==> config.mk <==
export PLATFORM = ihp-sg13g2
export DESIGN_NAME = dmem_port_arbiter
export DESIGN_NICKNAME = d
export VERILOG_FILES = /design/src/rtl/dmem_port_arbiter.sv
export SDC_FILE = /design/constraint.sdc
export NUM_CORES = 1
export LEC_CHECK = 0
export BUFFER_PORTS_ARGS = -buffer_cell sg13g2_buf_2
export CAP_MARGIN = 20
export CORE_MARGIN = 20
export CORE_UTILIZATION = 34
export CTS_CLUSTER_SIZE = 7
export DETAILED_ROUTE_END_ITERATION = 7
export HOLD_SLACK_MARGIN = 0.06
export PLACE_DENSITY = 0.89
export SLEW_MARGIN = 25
export SYNTH_ARGS = -nofsm -noshare
export SYNTH_HDL_FRONTEND = slang
export SYNTH_SLANG_ARGS = --single-unit
==> constraint.sdc <==
create_clock -name clk -period 2.4 [get_ports clk]
set_clock_uncertainty 0.05 [all_clocks]
set_input_delay 0.12 -clock clk [delete_from_list [all_inputs] [get_ports clk]]
set_output_delay 0.12 -clock clk [all_outputs]
set_load 0.01 [all_outputs]
==> src/rtl/dmem_port_arbiter.sv <==
// Two-requester arbiter for the single word-aligned data-memory port.
// Round-robin grant with starvation override; read returns are tagged back to their owner.
module dmem_port_arbiter #(
  parameter int unsigned ADDR_W       = 10,
  parameter int unsigned READ_LATENCY = 1,
  parameter int unsigned MAX_WAIT     = 4
) (
  input  logic              clk,
  input  logic              rst_n,

  input  logic              req0,
  input  logic [3:0]        we0,
  input  logic [ADDR_W-1:0] addr0,
  input  logic [31:0]       wdata0,
  output logic              gnt0,
  output logic              rvalid0,
  output logic [31:0]       rdata0,

  input  logic              req1,
  input  logic [3:0]        we1,
  input  logic [ADDR_W-1:0] addr1,
  input  logic [31:0]       wdata1,
  output logic              gnt1,
  output logic              rvalid1,
  output logic [31:0]       rdata1,

  output logic              mem_en,
  output logic [3:0]        mem_we,
  output logic [ADDR_W-1:0] mem_addr,
  output logic [31:0]       mem_wdata,
  input  logic [31:0]       mem_rdata
);

  localparam int unsigned WAIT_W = 4;
  localparam int unsigned PIPE_W = READ_LATENCY;
  localparam logic [WAIT_W-1:0] WAIT_MAX = WAIT_W'(MAX_WAIT);

  logic              last_grant;
  logic [WAIT_W-1:0] wait0;
  logic [WAIT_W-1:0] wait1;
  logic [PIPE_W-1:0] pipe_valid;
  logic [PIPE_W-1:0] pipe_owner;
  logic              push_read;
  logic              tail_valid;
  logic              tail_owner;

  function automatic logic [WAIT_W-1:0] next_wait(input logic req, input logic gnt,
                                                  input logic [WAIT_W-1:0] cnt);
    if (!req || gnt) return '0;
    if (cnt >= WAIT_MAX) return WAIT_MAX;
    return cnt + WAIT_W'(1);
  endfunction

  // Same-cycle grant; requests are ignored while reset is asserted.
  always_comb begin
    gnt0 = 1'b0;
    gnt1 = 1'b0;
    if (rst_n) begin
      if (req0 && !req1) begin
        gnt0 = 1'b1;
      end else if (req1 && !req0) begin
        gnt1 = 1'b1;
      end else if (req0 && req1) begin
        if (wait0 >= WAIT_MAX) begin
          gnt0 = 1'b1;
        end else if (wait1 >= WAIT_MAX) begin
          gnt1 = 1'b1;
        end else if (last_grant) begin
          gnt0 = 1'b1;
        end else begin
          gnt1 = 1'b1;
        end
      end
    end
  end

  // Memory port mirrors the winner and is fully zeroed when idle.
  always_comb begin
    mem_en    = gnt0 | gnt1;
    mem_we    = 4'h0;
    mem_addr  = '0;
    mem_wdata = 32'h0;
    if (gnt0) begin
      mem_we    = we0;
      mem_addr  = addr0;
      mem_wdata = wdata0;
    end else if (gnt1) begin
      mem_we    = we1;
      mem_addr  = addr1;
      mem_wdata = wdata1;
    end
  end

  assign push_read = mem_en && (mem_we == 4'h0);

  always_ff @(posedge clk or negedge rst_n) begin
    if (!rst_n) begin
      last_grant <= 1'b1;
      wait0      <= '0;
      wait1      <= '0;
      pipe_valid <= '0;
      pipe_owner <= '0;
    end else begin
      if (mem_en) begin
        last_grant <= gnt1;
      end
      wait0      <= next_wait(req0, gnt0, wait0);
      wait1      <= next_wait(req1, gnt1, wait1);
      pipe_valid <= (pipe_valid << 1) | PIPE_W'(push_read);
      pipe_owner <= (pipe_owner << 1) | PIPE_W'(gnt1);
    end
  end

  // Tail of the tag pipeline lines up with mem_rdata for the owning requester.
  assign tail_valid = pipe_valid[PIPE_W-1];
  assign tail_owner = pipe_owner[PIPE_W-1];
  assign rvalid0    = tail_valid && !tail_owner;
  assign rvalid1    = tail_valid && tail_owner;
  assign rdata0     = rvalid0 ? mem_rdata : 32'h0;
  assign rdata1     = rvalid1 ? mem_rdata : 32'h0;

endmodule

# [Word level (Yosys, flattened, before mapping)]
# Index checks and enable logic that the tools add are counted.
[op_classes] mux=36 add_sub_neg=2 n_reduce_logical=12 n_bitwise=1 n_lt_le_gt_ge=2
[ops] operator="2-to-1 mux 32 bit" count=4
[ops] operator="2-to-1 mux 4 bit" count=10
[ops] operator="2-to-1 mux 1 bit" count=20
[ops] operator="2-to-1 mux 10 bit" count=2
[ops] operator="adder 4 x 1 -> 4 bit (second input constant)" count=2
[ops] operator="greater-or-equal comparator 4 x 3 -> 1 bit (second input constant)" count=2
[ops] operator="logical AND 1 bit" count=6
[ops] operator="logical NOT 4 bit" count=1
[ops] operator="logical NOT 1 bit" count=3
[ops] operator="logical OR 1 bit" count=2
[ops] operator="OR 1 bit" count=1
[totals] word_cells=58 in_bits=128 register_bits=11 out_inout_bits=115

# [Longest topological paths before layout]
# Gate-level depths: netlist of the first run.
[logic_depth] ltp_word=12 mapped_depth=7 depth_no_buf=4

# [Worst setup path before layout of the first run]
# OpenSTA, ideal clock, no wires.
[synth_path] path_type="flip-flop to output port" startpoint="reg wait1[2]" endpoint="out mem_wdata[13]" required_ns=2.230 stages_incl_launch_ff=8 path_buffers=3 setup_slack_ns=1.449 arrival_time_ns=0.781 path_cell_list="dfrbpq_1 > inv_1 > a221oi_1 > buf_4 > buf_16 > buf_16 > a22oi_1 > inv_1"
[synth_via] elab_chain_len=9 word_cells_on_any_way=15 cone_classes="order compare: 1; mux: 14"
[synth_rtl] item="from (decl)" line_no="40" text="logic [WAIT_W-1:0] wait1;"
[synth_rtl] item="from (signal assigned)" line_no="108" text="wait1 <= next_wait(req1, gnt1, wait1);"
[synth_rtl] item="greater-or-equal comparator 4 x 3 -> 1 bit (*)" line_no="66" text="end else if (wait1 >= WAIT_MAX) begin"
[synth_rtl] item="2-to-1 mux 1 bit" line_no="66"
[synth_rtl] item="2-to-1 mux 1 bit" line_no="64" text="if (wait0 >= WAIT_MAX) begin"
[synth_rtl] item="2-to-1 mux 1 bit" line_no="63" text="end else if (req0 && req1) begin"
[synth_rtl] item="2-to-1 mux 1 bit" line_no="61" text="end else if (req1 && !req0) begin"
[synth_rtl] item="2-to-1 mux 1 bit" line_no="59" text="if (req0 && !req1) begin"
[synth_rtl] item="2-to-1 mux 1 bit" line_no="58" text="if (rst_n) begin"
[synth_rtl] item="2-to-1 mux 32 bit" line_no="87" text="end else if (gnt1) begin"
[synth_rtl] item="2-to-1 mux 32 bit (*)" line_no="83" text="if (gnt0) begin"
[synth_rtl] item="to (decl)" line_no="30" text="output logic [31:0] mem_wdata,"
# Mark *: on every way between the ends. The rest lies on a longest branch, timed or not.

# [Worst setup path after layout of the first run]
[layout_path] startpoint="reg wait1[2]" endpoint="out mem_wdata[26]"
# Same word-level chain as after synthesis.

==> out/metrics.yaml, run 1 <==
outcome:
  outcome: "finished clean"
synth:
  syn_nets: 340
  yosys-top-cells-area: "and2_1 25%, a22oi_1 21%, dfrbpq_1 19%"
  yosysTopAreaCellShare: 0.251
  synth.distinct_cells: 24
  ys_warn_count: 1
  synthesis.area_um2: 2350
  synth_seq_cells: 9
  yosysTopAreaCell: "and2_1"
  seq_area_frac_synth: 0.188
  avgSynthCellArea_um2: 11.1
  synthCells: 212
timing:
  setup-violations-final: 0
  worst_slew_pin_slew_ps: 421
  finalCritPeriodShare: 0.689
  finalCriticalPeriod_ps: 1650
  finalHoldViolCount: 0
  max-slew-margin-rel: 0.832
  max_freq_ghz: 0.605
  layout_setup_ws_ps: 747
  drv_fanout: 0
  drv_slew: 0
  setup_tns_ps: 0
  rsz0062_at_grt: "no"
global_route:
  grt_max_degree: 9
  antenna_found_initial: 0
  gr-usage-all-layers: 0.106
  grt_first_pass_wirelength_um: 17400
  overflow: 0
  first_global_vias: 2171
place:
  port_buffers: 242
  dp_hpwl_um: 11500
  pre_cts_ws_ps: 728
  gp_congestion: 0.693
power:
  power_density_nw_per_um2: 131
  ir_drop_mv: 0.810
  total_power_mw: 0.585
  power.leakage_nw: 165
route:
  wl_metal4_um: 127
  routedWlPerCell_um: 27.2
  drtPass1Iterations: 4
  dr_wl_metal3_um: 6950
  wl_um: 12600
  drcViolationCount: 0
  drtIter0Drc: 90
  wl_metal2_um: 5480
  vias: 2176
  vias_per_cell: 4.71
  ant_nets: 0
run:
  cap_violations: 0
clocking:
  clock-sinks: 9
  clockBufferDepth: 2
  cts_buffers: 3
  htree_levels: 1
  cts_root_buffer: "buf_4"
  cts_tree: "done"
  clkTransAtPathRegs_ps: 40
  cts_hold_buf: 0
  cts_resized: 0
  insertion_delay_ps: 160
  postCtsSetupRepairBufs: 0
die:
  die_x_um: 123
  initial_utilization: 0.359
  chipHeight_um: 123
  well_tap_count: 0
  die-area_um2: 15200
  io-pin-count: 243
  fp-row-count: 21
  core-area_um2: 6550
finish:
  nNetsFinal: 591
  diodes: 0
  drive_gt1_frac: 0.539
  syn_to_final_growth_pct: 90.4
worst_setup_path:
  rr_startpoint: "wait1[2]"
  cp_max_fo: 8
  cp_data_required_time_ps: 2230
  arrival_ps: 1480
  rr_worst_depth: 4
  cp-end-kind: "output pin"
  r2r-end: "pipe_valid"
  path_class: "reg -> out"
  reg2reg_slack_ps: 1240
  startpoint_type: "flip-flop"
worst_hold_path:
  hp-class: "in -> async"
## worst max-delay path, cell delays in order (launching register included)
cell and delay [ps]:
dfrbpq_1 230, inv_1 60, a221oi_1 360, buf_1 230
buf_1 190, a22oi_1 120, inv_1 50, buf_2 90
## cells in the mapped netlist
cell type  count
nand2_1        2
buf_8          3
dfrbpq_1       9
a221oi_1       2
nor2b_2        1
a21oi_2        1
nor2_1         2
buf_4          3
buf_1         10
buf_2          1
inv_1         48
a21o_1         1
or2_1          1
nor3_2         1
a22oi_1       46
buf_16         2
or4_1          2
xnor2_1        2
nor2b_1        2
nand2b_1       2
a21oi_1        2
nor3_1         3
and2_1        65
o21ai_1        1
## state kept, by name (all words and copies together), names as in the netlist
| register | count |
|---|---|
| wait0 | 3 |
| pipe_valid | 1 |
| pipe_owner | 1 |
| wait1 | 3 |
| last_grant | 1 |
## report_power, final
| part | total, mW | switching, mW | internal, mW |
|---|---|---|---|
| registers | 0.225 | 0.00614 | 0.218 |
| logic | 0.281 | 0.135 | 0.146 |
| clock network | 0.0790 | 0.0320 | 0.0470 |
| total | 0.585 | 0.173 | 0.411 |
## final cells by class
class                      count  area [um2]
sequential                     9         441
timing repair buffer         265        2360
clock inverter                 1        5.44
multi-input combinational    136        1360
fill                         363        2080
inverter                      48         261
clock buffer                   3        43.5
## through the flow
step | cell area, um2 | util | hold WS [ps] | cells
2_1_floorplan | 2350 | - | 167 | 212
3_3_place_gp | 4430 | 0.676 | 225 | 458
3_5_place_dp | 4430 | 0.676 | 231 | 458
4_1_cts | 4480 | 0.683 | 106 | 462
5_1_grt | 4480 | 0.683 | 100 | 462
6_report | 4480 | 0.683 | 108 | 462
## placed cells by master, fill, tap and decap left out, drive strengths merged
| cell type | count |
|---|---|
| inv | 49 |
| a22oi | 46 |
| and2 | 65 |
| nor2b | 3 |
| xnor2 | 2 |
| a21oi | 3 |
| dfrbpq | 9 |
| or4 | 2 |
| a221oi | 2 |
| nor3 | 4 |
| buf | 268 |
| nor2 | 2 |
| o21ai | 1 |
| a21o | 1 |
| nand2b | 2 |
| nand2 | 2 |
| or2 | 1 |
## how the worst max path moves through the flow
| stage | from | end | slack (ps) |
|---|---|---|---|
| 2_1_floorplan | wait1[2] | mem_wdata[13] | 1450 |
| 3_3_place_gp | rst_n | mem_wdata[26] | 830 |
| 3_5_place_dp | rst_n | mem_wdata[26] | 730 |
| 4_1_cts | wait1[2] | mem_wdata[26] | 720 |
| 5_1_grt | wait1[2] | mem_wdata[26] | 570 |
| 6_report | wait1[2] | mem_wdata[26] | 750 |
## layer usage
layer | global-route usage | vias to the layer above | share of wire
Metal3 | 0.201 | 34 | 0.55
Metal2 | 0.224 | 951 | 0.44
Metal1 | - | 1191 | -
Metal4 | 0 | 0 | 0.010
Metal5 | 0 | - | 0
## cells by family (layout without fill, tap and decap cells)
family          Yosys count  after routing  synth area share
xor+xnor                  2              2            0.0124
buf+inv                  67            317             0.233
compound gates           53             53             0.248
flops                     9              9             0.188
simple gates             81             81             0.319
(Power assumes the default switching activity.)
==> inputs of run 2 (changes only) <==
--- a/config.mk
+++ b/config.mk
@@ -5,14 +5,15 @@
 export SDC_FILE = /design/constraint.sdc
 export NUM_CORES = 1
 export LEC_CHECK = 0
+export ABC_AREA = 1
 export BUFFER_PORTS_ARGS = -buffer_cell sg13g2_buf_2
 export CAP_MARGIN = 20
 export CORE_MARGIN = 20
-export CORE_UTILIZATION = 34
+export CORE_UTILIZATION = 31
 export CTS_CLUSTER_SIZE = 7
 export DETAILED_ROUTE_END_ITERATION = 7
 export HOLD_SLACK_MARGIN = 0.06
-export PLACE_DENSITY = 0.89
+export PLACE_DENSITY = 0.8
 export SLEW_MARGIN = 25
 export SYNTH_ARGS = -nofsm -noshare
 export SYNTH_HDL_FRONTEND = slang
==> constraint.sdc (replaced) <==
create_clock -name clk -period 1.4 [get_ports clk]
set_clock_uncertainty 0.05 [all_clocks]
set_input_delay 0.07 -clock clk [delete_from_list [all_inputs] [get_ports clk]]
set_output_delay 0.07 -clock clk [all_outputs]
set_load 0.01 [all_outputs]
==> out/metrics.yaml, run 2 <==
outcome:
  outcome: "finished clean"
timing:
  finalHoldViolCount: 0
  max-slew-margin-rel: 0.903
  setup-violations-final: 0
  drv_slew: 0
  worst_slew_pin_slew_ps: 243
  max_freq_ghz: 0.777
  rsz0062_at_grt: "no"
  finalCritPeriodShare: 0.920
  finalCriticalPeriod_ps: 1290
  drv_fanout: 0
  setup_tns_ps: 0
die:
  well_tap_count: 0
  core-area_um2: 8450
  initial_utilization: 0.322
  io-pin-count: 243
  chipHeight_um: 134
  die-area_um2: 17900
  fp-row-count: 24
  die_x_um: 134
route:
  routedWlPerCell_um: 23.2
  wl_metal4_um: 219
  wl_um: 13000
  wl_metal2_um: 5580
  drcViolationCount: 0
  vias_per_cell: 4.42
  dr_wl_metal3_um: 7200
  vias: 2480
  ant_nets: 0
  drtIter0Drc: 117
  drtPass1Iterations: 4
clocking:
  htree_levels: 1
  cts_root_buffer: "buf_4"
  cts_tree: "done"
  clock-sinks: 9
  insertion_delay_ps: 160
  cts_buffers: 3
  clockBufferDepth: 2
  clkTransAtPathRegs_ps: 40
worst_setup_path:
  cp_data_required_time_ps: 1280
  critPathMaxStageDelay_ps: 200
  cp-end-kind: "output pin"
  rr_worst_depth: 9
  rr_startpoint: "wait1[2]"
  path_class: "reg -> out"
  crit_path_frequent_cell: "nand2_2"
  crit_path_cell_trace: "inv_1, nand2_2, nand2_1, nand2_2, nand2_2, buf_2, buf_1, o21ai_1, buf_2"
  r2r-end: "pipe_valid"
  startpoint_type: "flip-flop"
  arrival_ps: 1170
  cpMaxStageDelayCell: "dfrbpq_1"
  cp_max_fo: 7
  reg2reg_slack_ps: 400
global_route:
  use_metal4: 0
  grt_first_pass_wirelength_um: 17900
  grtUsagemetal3: 0.178
  antenna_found_initial: 0
  busiest_layer: "Metal2"
  first_global_vias: 2452
  grtUsagemetal2: 0.197
  gr-usage-all-layers: 0.0934
  grt_max_degree: 9
  overflow: 0
synth:
  yosysTopAreaCell: "nor2_1"
  synth_seq_cells: 9
  synthesis.area_um2: 2720
  synth.most_common_cell: "inv_1"
  ys_warn_count: 1
  synthCells: 298
  avgSynthCellArea_um2: 9.13
  ys_top_cells_by_count: "85 x inv_1, 69 x nor2_1, 43 x o21ai_1"
  seq_area_frac_synth: 0.162
  syn_nets: 426
  yosysTopAreaCellShare: 0.184
  synth.distinct_cells: 15
  synth_flop_cell: "dfrbpq_1"
  yosys-top-cells-area: "nor2_1 18%, inv_1 17%, dfrbpq_1 16%"
finish:
  drive_gt1_frac: 0.515
  layout_common_cells: "247 x buf_2, 86 x inv_1, 69 x nor2_1"
  final_cells: 561
  reg_top3: "wait0 (3), wait1 (3)"
  syn_to_final_growth_pct: 85.0
  seqCellArea_um2: 441
  nNetsFinal: 690
  multiInputGateArea_um2: 1610
  fillers: 504
  diodes: 0
  layout_commonest_cell: "buf_2"
power:
  power_density_nw_per_um2: 206
  total_power_mw: 1.04
  power.leakage_nw: 249
  ir_drop_mv: 1.57
run:
  cap_violations: 0
place:
  dp.cells: 552
  dp_hpwl_um: 11900
  gp_congestion: 0.657
  port_buffers: 242
worst_hold_path:
  hp-class: "in -> async"
[run 2: changes by cell type in the layout (fill, tap and decap cells not counted), moves of 3 or more]
| cell | previous run | this run |
|---|---|---|
| a22oi_1 | 46 | 0 |
| nand3_1 | 0 | 7 |
| inv_1 | 49 | 86 |
| o21ai_1 | 1 | 43 |
| and2_1 | 65 | 0 |
| nor2_1 | 2 | 69 |
| nand2_1 | 2 | 21 |
| buf_2 | 243 | 247 |
| buf_1 | 22 | 25 |
| nand2_2 | 0 | 36 |
| nor2b_1 | 2 | 5 |
[run 2: critical path, delay by kind of cell, from the launching register on]
family,cells,cell delay [ps]
flops,1,200
compound gates,1,120
buf+inv,4,440
simple gates,4,260
[run 2: area by class of cell]
type / instances / area share
multi-input combinational: 188 / 0.320
sequential: 9 / 0.0876
inverter: 86 / 0.0941
clock inverter: 1 / 0.00108
clock buffer: 3 / 0.00865
timing repair buffer: 274 / 0.489
[run 2: what timing repair did]
item,in CTS,in global routing
endpoints found under the setup margin,0,25
hold buffers,1,0
hold endpoints to repair,3,0
resized for setup,0,2
setup buffers,0,4
[run 2: through the flow]
stage,setup slack [ps],utilization,hold WS [ps],area (um2)
after floorplan,537,-,117,2720
after global placement,261,0.584,208,4940
after detailed placement,201,0.584,215,4940
after CTS,11.7,0.592,61.3,5000
after global routing,6.87,0.596,62.0,5030
final,113,0.596,63.9,5030
[run 2: cells by family after synthesis]
group / share of synthesized area
buf+inv: 0.247
compound gates: 0.150
simple gates: 0.441
flops: 0.162
[run 2: worst max-delay path by stage]
stage / start / end / depth (start not counted) / slack (ps)
after floorplan: wait1[2] / pipe_valid / 8 / 540
after global placement: wait1[2] / mem_wdata[15] / 10 / 260
after detailed placement: wait1[2] / mem_wdata[17] / 10 / 200
after CTS: wait1[2] / mem_wdata[17] / 10 / 10
after global routing: wait1[2] / mem_addr[0] / 9 / 7
final: wait1[2] / mem_addr[0] / 9 / 110
[run 2: metal layers]
| layer | part of all wire | vias to the layer above |
|---|---|---|
| Metal1 | - | 1387 |
| Metal2 | 0.43 | 1050 |
| Metal3 | 0.55 | 43 |
| Metal4 | 0.017 | 0 |
| Metal5 | 0 | - |
[run 2: power by group]
part | internal [mW] | switching [mW]
Combinational | 0.252 | 0.270
Clock | 0.0805 | 0.0554
Sequential | 0.374 | 0.00664
Total | 0.706 | 0.332
